File: src/rtl/m2p_pkg.sv
// Shared constants for the M2P indication path: default message width and
// packed-field positions (method id in the top 16 bits, length in the bottom 16).
package m2p_pkg;
  localparam int WIDTH_DEFAULT = 144;
  localparam int METHOD_MSB    = 143;
  localparam int METHOD_LSB    = 128;
  localparam int LEN_MSB       = 15;
  localparam int LEN_LSB       = 0;
endpackage

File: src/rtl/rr_pick.sv
// Combinational round-robin picker: one-hot grant to the first valid entry
// after last, scanning last+1, last+2, ... modulo N.
module rr_pick #(
  parameter int N  = 4,
  parameter int IW = (N > 1) ? $clog2(N) : 1
) (
  input  logic [N-1:0]  valid,
  input  logic [IW-1:0] last,
  output logic [N-1:0]  grant,
  output logic          any
);

  always_comb begin
    int  idx;
    logic found;
    grant = '0;
    found = 1'b0;
    idx   = 0;
    for (int k = 1; k <= N; k++) begin
      idx = (int'(last) + k) % N;
      if (!found && valid[idx[IW-1:0]]) begin
        grant[idx[IW-1:0]] = 1'b1;
        found              = 1'b1;
      end
    end
  end

  assign any = |valid;

endmodule

File: src/rtl/m2p_pipe_arbiter.sv
// Shares one marshalled-indication pipe between NREQ M2P marshallers: one
// holding slot per requester, round-robin drain into a single output register.
module m2p_pipe_arbiter
  import m2p_pkg::*;
#(
  parameter int NREQ  = 4,
  parameter int WIDTH = WIDTH_DEFAULT
) (
  input  logic                  CLK,
  input  logic                  RST,
  input  logic [NREQ-1:0]       req_enq_ena,
  input  logic [NREQ*WIDTH-1:0] req_enq_v,
  output logic [NREQ-1:0]       req_enq_rdy,
  output logic                  pipe_enq_ena,
  output logic [WIDTH-1:0]      pipe_enq_v,
  input  logic                  pipe_enq_rdy,
  output logic [31:0]           msg_count,
  output logic                  busy
);

  localparam int IW = (NREQ > 1) ? $clog2(NREQ) : 1;

  logic [NREQ-1:0]  slot_valid;
  logic [WIDTH-1:0] slot_data [NREQ];
  logic             out_valid;
  logic [WIDTH-1:0] out_data;
  logic [IW-1:0]    last_grant;
  logic [NREQ-1:0]  grant;
  logic             any;
  logic [IW-1:0]    grant_idx;
  logic             ld;
  logic             fire;

  rr_pick #(.N(NREQ), .IW(IW)) u_pick (
    .valid (slot_valid),
    .last  (last_grant),
    .grant (grant),
    .any   (any)
  );

  always_comb begin
    grant_idx = '0;
    for (int i = 0; i < NREQ; i++) begin
      if (grant[i]) grant_idx = IW'(i);
    end
  end

  assign fire = out_valid && pipe_enq_rdy;
  assign ld   = !out_valid || fire;

  // RDY comes only from slot state and reset, so it never depends on any ENA
  assign req_enq_rdy  = ~slot_valid & {NREQ{~RST}};
  assign pipe_enq_ena = fire;
  assign pipe_enq_v   = out_data;
  assign busy         = (|slot_valid) || out_valid;

  always_ff @(posedge CLK or posedge RST) begin
    if (RST) begin
      slot_valid <= '0;
      out_valid  <= 1'b0;
      last_grant <= IW'(NREQ - 1);
      msg_count  <= '0;
    end else begin
      for (int i = 0; i < NREQ; i++) begin
        if (req_enq_ena[i] && !slot_valid[i]) slot_valid[i] <= 1'b1;
        else if (ld && grant[i])              slot_valid[i] <= 1'b0;
      end
      if (ld) begin
        out_valid <= any;
        if (any) last_grant <= grant_idx;
      end
      if (fire) msg_count <= msg_count + 32'd1;
    end
  end

  // Payload registers need no reset: their valid bits gate every use
  always_ff @(posedge CLK) begin
    for (int i = 0; i < NREQ; i++) begin
      if (req_enq_ena[i] && !slot_valid[i]) slot_data[i] <= req_enq_v[i*WIDTH +: WIDTH];
    end
    if (ld && any) out_data <= slot_data[grant_idx];
  end

endmodule

File: config.mk
export PLATFORM = asap7
export DESIGN_NAME = m2p_pipe_arbiter
export DESIGN_NICKNAME = d
export VERILOG_FILES = /design/src/rtl/m2p_pkg.sv /design/src/rtl/rr_pick.sv /design/src/rtl/m2p_pipe_arbiter.sv
export SDC_FILE = /design/constraint.sdc
export NUM_CORES = 1
export LEC_CHECK = 0
export BUFFER_PORTS_ARGS = -buffer_cell BUFx2_ASAP7_75t_R
export CAP_MARGIN = 20
export CORE_MARGIN = 2
export CORE_UTILIZATION = 50
export CORNER = BC
export DETAILED_ROUTE_END_ITERATION = 12
export PLACE_DENSITY = 0.75
export SKIP_CTS_REPAIR_TIMING = 1
export SLEW_MARGIN = 15
export SYNTH_ARGS = -nofsm -noshare
export SYNTH_HDL_FRONTEND = slang
export SYNTH_HIERARCHICAL = 1
export SYNTH_MINIMUM_KEEP_SIZE = 0
export SYNTH_SLANG_ARGS = --single-unit
File: constraint.sdc
# times in ps, capacitances in fF
create_clock -name CLK -period 685 [get_ports CLK]
set_input_delay 102.75 -clock CLK [delete_from_list [all_inputs] [get_ports CLK]]
set_output_delay 102.75 -clock CLK [all_outputs]
set_load 0.5 [all_outputs]
==> results of run 1 <==
==> cell type report <==
cell class,count,share of cell area
inverter,480,0.0391
sequential,759,0.416
multi-input combinational,2002,0.376
tie,39,0.00316
timing repair buffer,810,0.118
clock buffer,64,0.0306
tap,283,0.0153
clock inverter,8,0.00159
==> per-layer routing <==
| metal | global-route usage | vias up | share of wire |
|---|---|---|---|
| M1 | - | 13000 | - |
| M2 | 0.302 | 18600 | 0.34 |
| M6 | 0 | 0 | 0 |
| M3 | 0.241 | 3001 | 0.42 |
| M5 | 0.0575 | 4 | 0.078 |
| M4 | 0.0577 | 603 | 0.16 |
| M7 | 0 | - | 0 |
==> per-stage QoR <==
step | hold slack [ps] | util | worst slack, ps | instances
after global routing | 31.3 | 0.578 | 227 | 4445
after CTS | 30.8 | 0.575 | 233 | 4436
after global placement | 35.0 | 0.555 | 187 | 4361
after detailed placement | 35.3 | 0.556 | 226 | 4364
after floorplan | 34.4 | - | 356 | 3573
final | 35.5 | 0.578 | 244 | 4445
==> state kept, by name, indices dropped and copies added, names as in the netlist <==
name and cells:
slot_data 576, pipe_enq_v 144, msg_count 32, slot_valid 4, last_grant 2, out_valid 1
==> cells by family after synthesis <==
family,count (synthesis)
flip-flops,759
AO/OA/AOI/OAI,1107
XOR/XNOR,28
other,1
buffers and inverters,773
AND/OR/NAND/NOR,867
==> power by group <==
part / total, mW / switching (mW) / leakage (nW) / internal (mW)
combinational: 4.11 / 2.10 / 174 / 2.00
clock: 1.28 / 0.598 / 16.7 / 0.677
sequential: 3.65 / 0.468 / 117 / 3.19
==> critical path, delay by kind of cell, from the launching register on <==
kind / cells / cell delay (ps)
buf+inv: 4 / 136
simple gates: 1 / 26
flops: 1 / 42
compound gates: 5 / 125
==> worst paths after layout <==
kind                                           startpoint                   endpoint  slack [ps]  cells past startpoint
worst max-delay path            slot_valid[2]$_DFFE_PP0P_   pipe_enq_v[73]$_DFFE_PP_         244                     10
worst min-delay path             pipe_enq_v[20]$_DFFE_PP_   pipe_enq_v[20]$_DFFE_PP_          36                      1
worst max register to register  slot_valid[2]$_DFFE_PP0P_   pipe_enq_v[73]$_DFFE_PP_         244                     10
worst min register to register   pipe_enq_v[20]$_DFFE_PP_   pipe_enq_v[20]$_DFFE_PP_          36                      1
max in group asynchronous                             RST  last_grant[0]$_DFFE_PP1P_         568                      3
min in group asynchronous                             RST   msg_count[2]$_DFFE_PP0P_          54                      3
==> cells in the mapped netlist <==
cell	n
AOI211x1_ASAP7_75t_R	66
AND3x1_ASAP7_75t_R	288
OAI21x1_ASAP7_75t_R	8
DFFASRHQNx1_ASAP7_75t_R	39
AOI21x1_ASAP7_75t_R	1
OAI22x1_ASAP7_75t_R	68
XNOR2x2_ASAP7_75t_R	22
NAND2x1_ASAP7_75t_R	72
BUFx3_ASAP7_75t_R	12
BUFx6f_ASAP7_75t_R	3
BUFx4f_ASAP7_75t_R	2
AO21x1_ASAP7_75t_R	649
OA211x2_ASAP7_75t_R	148
INVx5_ASAP7_75t_R	1
AND2x2_ASAP7_75t_R	86
AOI221x1_ASAP7_75t_R	78
DFFHQNx1_ASAP7_75t_R	720
AND5x1_ASAP7_75t_R	1
NOR2x1_ASAP7_75t_R	292
OR3x1_ASAP7_75t_R	92
NOR2x2_ASAP7_75t_R	1
NOR3x1_ASAP7_75t_R	2
OR5x1_ASAP7_75t_R	10
TIEHIx1_ASAP7_75t_R	1
XNOR2x1_ASAP7_75t_R	6
OR4x1_ASAP7_75t_R	16
OR2x2_ASAP7_75t_R	6
OR4x2_ASAP7_75t_R	1
INVx2_ASAP7_75t_R	2
BUFx2_ASAP7_75t_R	276
INVx1_ASAP7_75t_R	477
OA21x2_ASAP7_75t_R	89
==> results.ini, run 1 <==
[floorplanning]
rows = 113
initial_core_util = 0.504
design.core.area_um2 = 934
pin_count = 765
dieHeight_um = 34.7
die_x_um = 34.7
design.die.area_mm2 = 0.00120

[final_layout]
most_frequent_standard_cell_in_the_layout_excluding_fill_and_tap_cells = BUFx2_ASAP7_75t_R
diodes_inserted = 0
most-common-layout-cells = 769 x BUFx2_ASAP7_75t_R, 720 x DFFHQNx1_ASAP7_75t_R, 648 x AO21x1_ASAP7_75t_R
layout.filler_cells = 4677
fin_nets = 4715
stdcell_area_um2 = 540
drive_gt1_frac = 0.299
seq_area_um2 = 225
syn2layout_area_growth_pct = 14.7
multi_input_comb_area_um2 = 203

[worst_setup_path]
slowest_delay_ps = 62
start_kind = flip-flop
crit_arrival_ps = 497
crit_path_max_fanout = 75
critical-path-slowest-cell = OA211x2_ASAP7_75t_R
startpoint_to_endpoint_class_of_the_critical_path = reg2reg
critPathCaptureType = flip-flop
timing.critical_path.cells = BUFx6f -> INVx1 -> OAI22x1 -> OA211x2 -> BUFx6f -> BUFx16f -> NAND2x1 -> OA211x2 -> AOI211x1 -> OAI22x1
cp.required_ps = 741

[placed_design]
hpwlAfterDp_mm = 10.1
place.gp.congestion = 0.592
postPlaceCellArea_um2 = 520
io_buffers = 764

[clock_tree]
cts-buffers-inserted = 40
clk_latency_ps = 75
cts_clock_pin_slew_for_the_worst_setup_and_hold_paths_ps = 15
clock-root-buffer = BUFx8_ASAP7_75t_R
tritoncts_clock_tree = done
clockBufferDepth = 3
cts-htree-levels = 2
cts.sinks = 759

[synth]
synth-compound-area-share = 0.258
syn_area_um2 = 470
synthTopCellsByArea = DFFHQNx1_ASAP7_75t_R 45%, AO21x1_ASAP7_75t_R 12%, NOR2x1_ASAP7_75t_R 5.4%, AND3x1_ASAP7_75t_R 5.4%, INVx1_ASAP7_75t_R 4.4%
main_combinational_cell_family_by_area_after_synthesis = compound AO/OA/AOI/OAI gates
yosys_top_cell_by_area = DFFHQNx1_ASAP7_75t_R
synthAdderAreaFrac = 0
synthDistinctLibCells = 32
synth_xor_xnor_area_share = 0.00973
ys_seq_elements = 759
synthesis.instances = 3535
yosysTopAreaCellShare = 0.446
simple_gate_share_of_the_synthesized_area = 0.163
synth-warning-count = 33
postSynthAreaPerCell_um2 = 0.133
seq_area_frac_synth = 0.478

[route]
wl_per_cell_um = 3.17
m4_length_mm = 2.19
detail_route.wirelength.m2_mm = 4.84
routed-wl-m3_mm = 5.95
first_iteration_detailed_routing_drc_count = 988
final_routed_wirelength_across_all_metal_layers_mm = 14.1
drt_drc_violations_left = 0
vias = 35200
drt.antenna.violating_nets = 0
dr.pass1.iters = 4
detail_route.vias_per_cell = 7.92

[power]
finalPower_mw = 9.04
power.leakage_nw = 308
vdd_ir_drop_max_uv = 5010
pwr_density_cell_mw_per_mm2 = 16700

[grt]
grt_usage = 0.133
globalRouteOverflowTotal = 0
number_of_global_route_vias_before_repair = 30900
pin_count_of_the_biggest_net_entering_global_routing = 123
grt_first_pass_wirelength_mm = 19.8

[timing]
layout_worst_path_cycle_share = 0.644
setup_violating_endpoint_count_in_the_final_report = 0
max_transition_viols_final = 0
max_freq_mhz = 2270
clock-skew-final_ps = 8.58
timing_worst_slew_pin_value_ps = 291
hold_violations = 0
grt_setup_unrepaired = false
relSlewSlack = 0.0909
fin_crit_ps = 441
timing.setup.tns_ps = 0

[min_path]
hold_class = reg2reg

[run]
cap_viol_max_count = 0

[run_status]
run_status = finished clean

Note: power is estimated with default switching activity, not from simulation.
==> run 2, diff against run 1 <==
ABC_AREA = 1   (was unset)
PLACE_DENSITY = 0.78   (was 0.75)
clock period = 360 ps   (was 685 ps; I/O delays follow)
==> results.ini, run 2 <==
[final_layout]
fin_nets = 5754  ; was 4,715
diodes_inserted = 0  ; unchanged
most-common-layout-cells = 1,685 x BUFx2_ASAP7_75t_R, 793 x AO21x1_ASAP7_75t_R, 720 x DFFHQNx1_ASAP7_75t_R  ; was 769 x BUFx2_ASAP7_75t_R, 720 x DFFHQNx1_ASAP7_75t_R, 648 x AO21x1_ASAP7_75t_R
top_register = slot_data  ; unchanged
layoutNonFillerInstCount = 5482  ; was 4,445
stdcell_area_um2 = 626  ; was 540 um^2
drive_gt1_frac = 0.400  ; was 0.299
final_core_utilization = 0.657  ; was 0.578
syn2layout_area_growth_pct = 30.0  ; was 14.7%
most_frequent_standard_cell_in_the_layout_excluding_fill_and_tap_cells = BUFx2_ASAP7_75t_R  ; unchanged
number_of_flip_flops_in_the_largest_register = 576  ; unchanged

[synth]
synthTopCellsByArea = DFFHQNx1_ASAP7_75t_R 44%, AO21x1_ASAP7_75t_R 14%, NOR2x1_ASAP7_75t_R 12%, AOI21x1_ASAP7_75t_R 3.8%, OAI21x1_ASAP7_75t_R 3.7%  ; was DFFHQNx1_ASAP7_75t_R 45%, AO21x1_ASAP7_75t_R 12%, NOR2x1_ASAP7_75t_R 5.4%, AND3x1_ASAP7_75t_R 5.4%, INVx1_ASAP7_75t_R 4.4%
seq_area_frac_synth = 0.467  ; was 0.478
ys_seq_elements = 759  ; unchanged
async_flop_share = 0.0514  ; unchanged
synth-warning-count = 33  ; unchanged
postSynthAreaPerCell_um2 = 0.135  ; was 0.133 um^2
yosysTopAreaCellShare = 0.436  ; was 0.446
yosys_top_cell_by_area = DFFHQNx1_ASAP7_75t_R  ; unchanged
syn_area_um2 = 481  ; was 470 um^2
synthDistinctLibCells = 31  ; was 32
synth-main-ff-cell = DFFHQNx1_ASAP7_75t_R  ; unchanged
yosys-top-cells-count = 795 x AO21x1_ASAP7_75t_R, 720 x DFFHQNx1_ASAP7_75t_R, 661 x NOR2x1_ASAP7_75t_R, 240 x BUFx2_ASAP7_75t_R, 202 x INVx1_ASAP7_75t_R  ; was 720 x DFFHQNx1_ASAP7_75t_R, 649 x AO21x1_ASAP7_75t_R, 477 x INVx1_ASAP7_75t_R, 292 x NOR2x1_ASAP7_75t_R, 288 x AND3x1_ASAP7_75t_R
synth_most_common_cell = AO21x1_ASAP7_75t_R  ; was DFFHQNx1_ASAP7_75t_R
synthesis.instances = 3564  ; was 3,535

[timing]
setup_violating_endpoint_count_in_the_final_report = 0  ; unchanged
max_freq_mhz = 2780  ; was 2270 MHz
layout_worst_path_cycle_share = 0.998  ; was 0.644
hold_violations = 39  ; was 0
max_transition_viols_final = 0  ; unchanged
timing_worst_slew_pin_value_ps = 190  ; was 291 ps
clock-skew-final_ps = 11.4  ; was 8.58 ps
hold_ws_ps = -6.27  ; was 35.5 ps
relSlewSlack = 0.406  ; was 0.0909
fin_crit_ps = 359  ; was 441 ps

[grt]
grt_first_pass_wirelength_mm = 19.0  ; was 19.8 mm
pin_count_of_the_biggest_net_entering_global_routing = 102  ; was 123
grt_usage = 0.123  ; was 0.133
number_of_global_route_vias_before_repair = 30800  ; was 30,900
globalRouteOverflowTotal = 0  ; unchanged

[floorplanning]
dieHeight_um = 35.0  ; was 34.7 um
rows = 114  ; was 113
die_x_um = 35.0  ; was 34.7 um
pin_count = 765  ; unchanged
design.core.area_um2 = 952  ; was 934 um^2
initial_core_util = 0.505  ; was 0.504
design.die.area_mm2 = 0.00123  ; was 0.00120 mm^2

[clock_tree]
clock-root-buffer = BUFx8_ASAP7_75t_R  ; unchanged
cts-htree-levels = 2  ; unchanged
tritoncts_clock_tree = done  ; unchanged
cts.sinks = 759  ; unchanged
clockBufferDepth = 3  ; unchanged
clk_latency_ps = 77  ; was 75 ps
cts-buffers-inserted = 39  ; was 40
cts_clock_pin_slew_for_the_worst_setup_and_hold_paths_ps = 18  ; was 15 ps

[worst_setup_path]
slowest_delay_ps = 44  ; was 62 ps
startpoint_to_endpoint_class_of_the_critical_path = reg2reg  ; unchanged
critPathCaptureType = flip-flop  ; unchanged
crit_path_max_fanout = 44  ; was 75
timing.critical_path.cells = INVx2 -> BUFx3 -> BUFx3 -> NOR2x2 -> OAI21x1 -> NAND2x2 -> NOR2x2 -> BUFx3 -> BUFx3 -> NAND3x1 -> NAND3x1 -> AO21x2 -> BUFx6f -> BUFx12f -> NAND2x1 -> AOI21x1 -> AOI22x1  ; was BUFx6f -> INVx1 -> OAI22x1 -> OA211x2 -> BUFx6f -> BUFx16f -> NAND2x1 -> OA211x2 -> AOI211x1 -> OAI22x1
cpMostUsedCell = BUFx3_ASAP7_75t_R
critical-path-slowest-cell = DFFASRHQNx1_ASAP7_75t_R  ; was OA211x2_ASAP7_75t_R
cp.required_ps = 418  ; was 741 ps
start_kind = flip-flop  ; unchanged
crit_arrival_ps = 417  ; was 497 ps
reg2reg_depth = 17  ; was 10

[route]
dr.pass1.iters = 4  ; unchanged
detail_route.wirelength.m2_mm = 4.71  ; was 4.84 mm
drt.antenna.violating_nets = 0  ; unchanged
final_routed_wirelength_across_all_metal_layers_mm = 14.7  ; was 14.1 mm
first_iteration_detailed_routing_drc_count = 851  ; was 988
detail_route.vias_per_cell = 7.21  ; was 7.92
wl_per_cell_um = 2.68  ; was 3.17 um
routed-wl-m3_mm = 7.13  ; was 5.95 mm
m4_length_mm = 1.88  ; was 2.19 mm
drt_drc_violations_left = 0  ; unchanged
vias = 39500  ; was 35,200

[placed_design]
io_buffers = 764  ; unchanged
place.gp.congestion = 0.605  ; was 0.592
hpwlAfterDp_mm = 10.0  ; was 10.1 mm
postPlaceCellArea_um2 = 539  ; was 520 um^2
placed_cells_incl_taps = 4485  ; was 4,364

[min_path]
min_delay_path_depth = 2  ; was 1
hold_class = in2reg  ; was reg2reg

[run_status]
run_status = finished with violations  ; was finished clean
violations_in_the_final_reports = negative hold slack

[run]
cap_viol_max_count = 0  ; unchanged

-- run 2: cell types whose count changed after synthesis, moves of 86 or more --
| cell | before | now |
|---|---|---|
| AND3x1_ASAP7_75t_R | 288 | 6 |
| AO21x1_ASAP7_75t_R | 649 | 795 |
| AOI21x1_ASAP7_75t_R | 1 | 157 |
| INVx1_ASAP7_75t_R | 477 | 202 |
| NAND2x1_ASAP7_75t_R | 72 | 190 |
| NOR2x1_ASAP7_75t_R | 292 | 661 |
| OA211x2_ASAP7_75t_R | 148 | 0 |
| OA21x2_ASAP7_75t_R | 89 | 3 |
| OAI21x1_ASAP7_75t_R | 8 | 152 |
| OR3x1_ASAP7_75t_R | 92 | 2 |
-- run 2: metrics by stage --
step | setup slack, ps | setup TNS (ps) | hold slack (ps)
after global routing | -13.6 | -168 | -9.99
after floorplan | 47.5 | 0 | 35.4
after global placement | 20.1 | 0 | 36.3
after CTS | 6.85 | 0 | -20.5
final | 0.572 | 0 | -6.27
after detailed placement | 15.1 | 0 | 36.1
-- run 2: final timing paths --
kind | from | to | slack [ps]
setup reg to reg | last_grant[0]$_DFFE_PP1P_ | pipe_enq_v[42]$_DFFE_PP_ | 0.6
min in group asynchronous | RST | slot_valid[1]$_DFFE_PP0P_ | 27
setup / recovery | last_grant[0]$_DFFE_PP1P_ | pipe_enq_v[42]$_DFFE_PP_ | 0.6
hold / removal | req_enq_v[115] | slot_data[0][115]$_DFFE_PP_ | -6
hold reg to reg | pipe_enq_v[45]$_DFFE_PP_ | pipe_enq_v[45]$_DFFE_PP_ | 37
max in group asynchronous | RST | msg_count[21]$_DFFE_PP0P_ | 244
-- run 2: area by class of cell --
cell class | instances | area [um^2]
Clock buffer | 60 | 15.8
Clock inverter | 6 | 1.22
Fill cell | 4021 | 327
Inverter | 209 | 9.42
Multi-Input combinational cell | 2337 | 229
Sequential cell | 759 | 225
Tap cell | 286 | 8.34
Tie cell | 39 | 1.71
Timing Repair Buffer | 1786 | 136
-- run 2: routing by layer --
metal  share of wire  GRT usage
M7                 0          0
M6                 0          0
M5             0.068     0.0581
M4              0.13     0.0524
M3              0.48      0.237
M2              0.32      0.261
-- run 2: logic make-up (layout without fill, tap and decap cells) --
kind of cell,count (synthesis),count (layout),share of synthesized area
xor+xnor,21,21,0.00703
simple gates,1065,1065,0.198
compound gates,1251,1251,0.268
flops,759,759,0.467
other cells,1,39,0.0000909
buf+inv,467,2061,0.0596
-- run 2: critical path: cells and delay by family, from the launching register on --
kind                   cells  cell delay, ps
AOI/OAI and AO/OA          4              62
buffers and inverters      7             118
DFF                        1              44
and+or+nand+nor            6              87
Power of run 2 is not shown: default switching activity piles up to over one toggle a cycle in this logic, so the estimate is an artifact.
==> run 3, diff against run 2 <==
ABC_AREA = unset   (was 1)
==> results.ini, run 3 (synthesized netlist as in run 1, its figures left out) <==
[clock_tree]
cts-buffers-inserted = 40  ; was 39
tritoncts_clock_tree = done  ; unchanged
cts-htree-levels = 2  ; unchanged
clk_latency_ps = 76  ; was 77 ps
cts_clock_pin_slew_for_the_worst_setup_and_hold_paths_ps = 20  ; was 18 ps
clock-root-buffer = BUFx8_ASAP7_75t_R  ; unchanged
clockBufferDepth = 3  ; unchanged
cts.sinks = 759  ; unchanged

[route]
m4_length_mm = 2.69  ; was 1.88 mm
detail_route.vias_per_cell = 7.72  ; was 7.21
drt.antenna.violating_nets = 0  ; unchanged
routed-wl-m3_mm = 6.98  ; was 7.13 mm
dr.pass1.iters = 4  ; unchanged
first_iteration_detailed_routing_drc_count = 1012  ; was 851
detail_route.wirelength.m2_mm = 4.86  ; was 4.71 mm
final_routed_wirelength_across_all_metal_layers_mm = 15.5  ; was 14.7 mm
drt_drc_violations_left = 0  ; unchanged
wl_per_cell_um = 3.00  ; was 2.68 um
vias = 39800  ; was 39,500

[timing]
setup_violating_endpoint_count_in_the_final_report = 0  ; unchanged
relSlewSlack = 0.234  ; was 0.406
fin_crit_ps = 338  ; was 359 ps
max_transition_viols_final = 0  ; unchanged
hold_ws_ps = 0.329  ; was -6.27 ps
max_freq_mhz = 2960  ; was 2780 MHz
timing_worst_slew_pin_value_ps = 245  ; was 190 ps
grt_setup_unrepaired = false
timing.setup.tns_ps = 0  ; unchanged
clock-skew-final_ps = 8.34  ; was 11.4 ps
layout_worst_path_cycle_share = 0.939  ; was 0.998
hold_violations = 0  ; was 39

[power]
switching_part_of_the_total_power = 0.359
pwr_density_cell_mw_per_mm2 = 29400
power_frac_seq = 0.401
p_clk_frac = 0.139
cell_internal_pwr_mw = 11.1
p_sw_mw = 6.23
power.leakage_nw = 337
vdd_ir_drop_max_uv = 16300
share_comb_of_total_power = 0.461

[final_layout]
most_frequent_standard_cell_in_the_layout_excluding_fill_and_tap_cells = BUFx2_ASAP7_75t_R  ; unchanged
syn2layout_area_growth_pct = 25.4  ; was 30.0%
drive_gt1_frac = 0.401  ; was 0.400
top_register = slot_data  ; unchanged
fin_nets = 5431  ; was 5,754
number_of_flip_flops_in_the_largest_register = 576  ; unchanged
most-common-layout-cells = 1,447 x BUFx2_ASAP7_75t_R, 720 x DFFHQNx1_ASAP7_75t_R, 648 x AO21x1_ASAP7_75t_R  ; was 1,685 x BUFx2_ASAP7_75t_R, 793 x AO21x1_ASAP7_75t_R, 720 x DFFHQNx1_ASAP7_75t_R
final_core_utilization = 0.632  ; was 0.657
diodes_inserted = 0  ; unchanged

[worst_setup_path]
timing.critical_path.cells = BUFx3 -> BUFx3 -> AND2x2 -> BUFx2  ; was INVx2 -> BUFx3 -> BUFx3 -> NOR2x2 -> OAI21x1 -> NAND2x2 -> NOR2x2 -> BUFx3 -> BUFx3 -> NAND3x1 -> NAND3x1 -> AO21x2 -> BUFx6f -> BUFx12f -> NAND2x1 -> AOI21x1 -> AOI22x1
crit_path_max_fanout = 57  ; was 44
worst-r2r-setup-slack_ps = 43  ; was 0.6 ps
cp.required_ps = 306  ; was 418 ps
cpMostUsedCell = BUFx3_ASAP7_75t_R  ; unchanged
critPathCaptureType = output port  ; was flip-flop
startpoint_to_endpoint_class_of_the_critical_path = reg2out  ; was reg2reg
reg2reg_depth = 9  ; was 17
start_kind = flip-flop  ; unchanged
regToRegEndpoint = pipe_enq_v[70]$_DFFE_PP_  ; was pipe_enq_v[42]$_DFFE_PP_
crit_arrival_ps = 284  ; was 417 ps
slowest_delay_ps = 49  ; was 44 ps
critical-path-slowest-cell = BUFx3_ASAP7_75t_R  ; was DFFASRHQNx1_ASAP7_75t_R
timing.rr.start = slot_valid[1]$_DFFE_PP0P_  ; was last_grant[0]$_DFFE_PP1P_

[floorplanning]
dieHeight_um = 34.7  ; was 35.0 um
design.core.area_um2 = 934  ; was 952 um^2
pin_count = 765  ; unchanged
initial_core_util = 0.504  ; was 0.505
die_x_um = 34.7  ; was 35.0 um
rows = 113  ; was 114
design.die.area_mm2 = 0.00120  ; was 0.00123 mm^2

[grt]
grt_usage = 0.138  ; was 0.123
number_of_global_route_vias_before_repair = 31600  ; was 30,800
pin_count_of_the_biggest_net_entering_global_routing = 87  ; was 102
globalRouteOverflowTotal = 0  ; unchanged
grt_first_pass_wirelength_mm = 20.3  ; was 19.0 mm

[min_path]
min_delay_path_depth = 3  ; was 2
timing.hold.worst_endpoint = slot_data[1][52]$_DFFE_PP_  ; was slot_data[0][115]$_DFFE_PP_
holdCritStartpoint = req_enq_v[196]  ; was req_enq_v[115]
hold_class = in2reg  ; unchanged

[run_status]
run_status = finished clean  ; was finished with violations

[run]
cap_viol_max_count = 0  ; unchanged

[placed_design]
place.gp.congestion = 0.606  ; was 0.605
hpwlAfterDp_mm = 10.6  ; was 10.0 mm
io_buffers = 764  ; unchanged

[run 3: cell count changes in the layout (fill, tap and decap cells not counted), sizes merged, moves of 68 or more]
| cell | delta |
|---|---|
| NOR2 | -373 |
| AND3 | +282 |
| INV | +281 |
| BUF | -264 |
| AOI21 | -156 |
| OA211 | +148 |
| AO21 | -146 |
| OAI21 | -144 |
| NAND2 | -125 |
| OR3 | +90 |
| OA21 | +86 |
| AND2 | -85 |
| AOI221 | +78 |
| OAI22 | +68 |
[run 3: area by class of cell]
type | instances | area, um^2
fillers | 4014 | 344
flip-flops and latches | 759 | 225
multi-input cells | 2002 | 203
repair buffers | 1526 | 114
inverters | 480 | 21.1
clock buffers | 56 | 15.5
well taps | 283 | 8.25
clock inverters | 15 | 1.81
tie cells | 39 | 1.71
[run 3: critical path, delay by kind of cell, from the launching register on]
family | cells | cell delay (ps)
DFF | 1 | 43
buffers and inverters | 3 | 97
and+or+nand+nor | 1 | 38
[run 3: worst max-delay path by stage]
stage          slack (ps)  depth (start not counted)                        to                 startpoint
6_report               22                          4            req_enq_rdy[0]  slot_valid[0]$_DFFE_PP0P_
5_1_grt                14                          4            req_enq_rdy[0]  slot_valid[0]$_DFFE_PP0P_
4_1_cts                28                          4            req_enq_rdy[0]  slot_valid[0]$_DFFE_PP0P_
3_5_place_dp           47                          9  pipe_enq_v[72]$_DFFE_PP_  slot_valid[1]$_DFFE_PP0P_
3_3_place_gp           51                          9  pipe_enq_v[72]$_DFFE_PP_  slot_valid[1]$_DFFE_PP0P_
2_1_floorplan          77                         13  pipe_enq_v[59]$_DFFE_PP_  slot_valid[2]$_DFFE_PP0P_
[run 3: metrics by stage]
step | instance area (um^2) | std cells | setup WS, ps | power, mW
floorplan | 472 | 3573 | 77.5 | 13.3
global route | 590 | 5160 | 14.4 | 17.8
finish | 590 | 5160 | 22.0 | 17.4
CTS | 541 | 4482 | 27.9 | 17.1
global placement | 523 | 4411 | 51.2 | 14.7
detailed placement | 523 | 4411 | 46.5 | 14.7
[run 3: power groups by stage]
stage | clock (mW) | sequential [mW] | combinational (mW)
after detailed placement | 0 | 7.06 | 7.68
after CTS | 2.40 | 6.96 | 7.71
after global routing | 2.48 | 7.02 | 8.31
after floorplan | 0 | 6.94 | 6.41
final | 2.41 | 6.96 | 8.00
after global placement | 0 | 7.06 | 7.61
[run 3: layer usage]
layer  vias to the layer above  part of all wire  track usage
M1                       14400                 -            -
M2                       20800              0.31        0.304
M3                        3878              0.45        0.252
M4                         649              0.17       0.0707
M5                          30             0.061       0.0544
M6                           8            0.0014            0
M7                           -           0.00071     0.000509
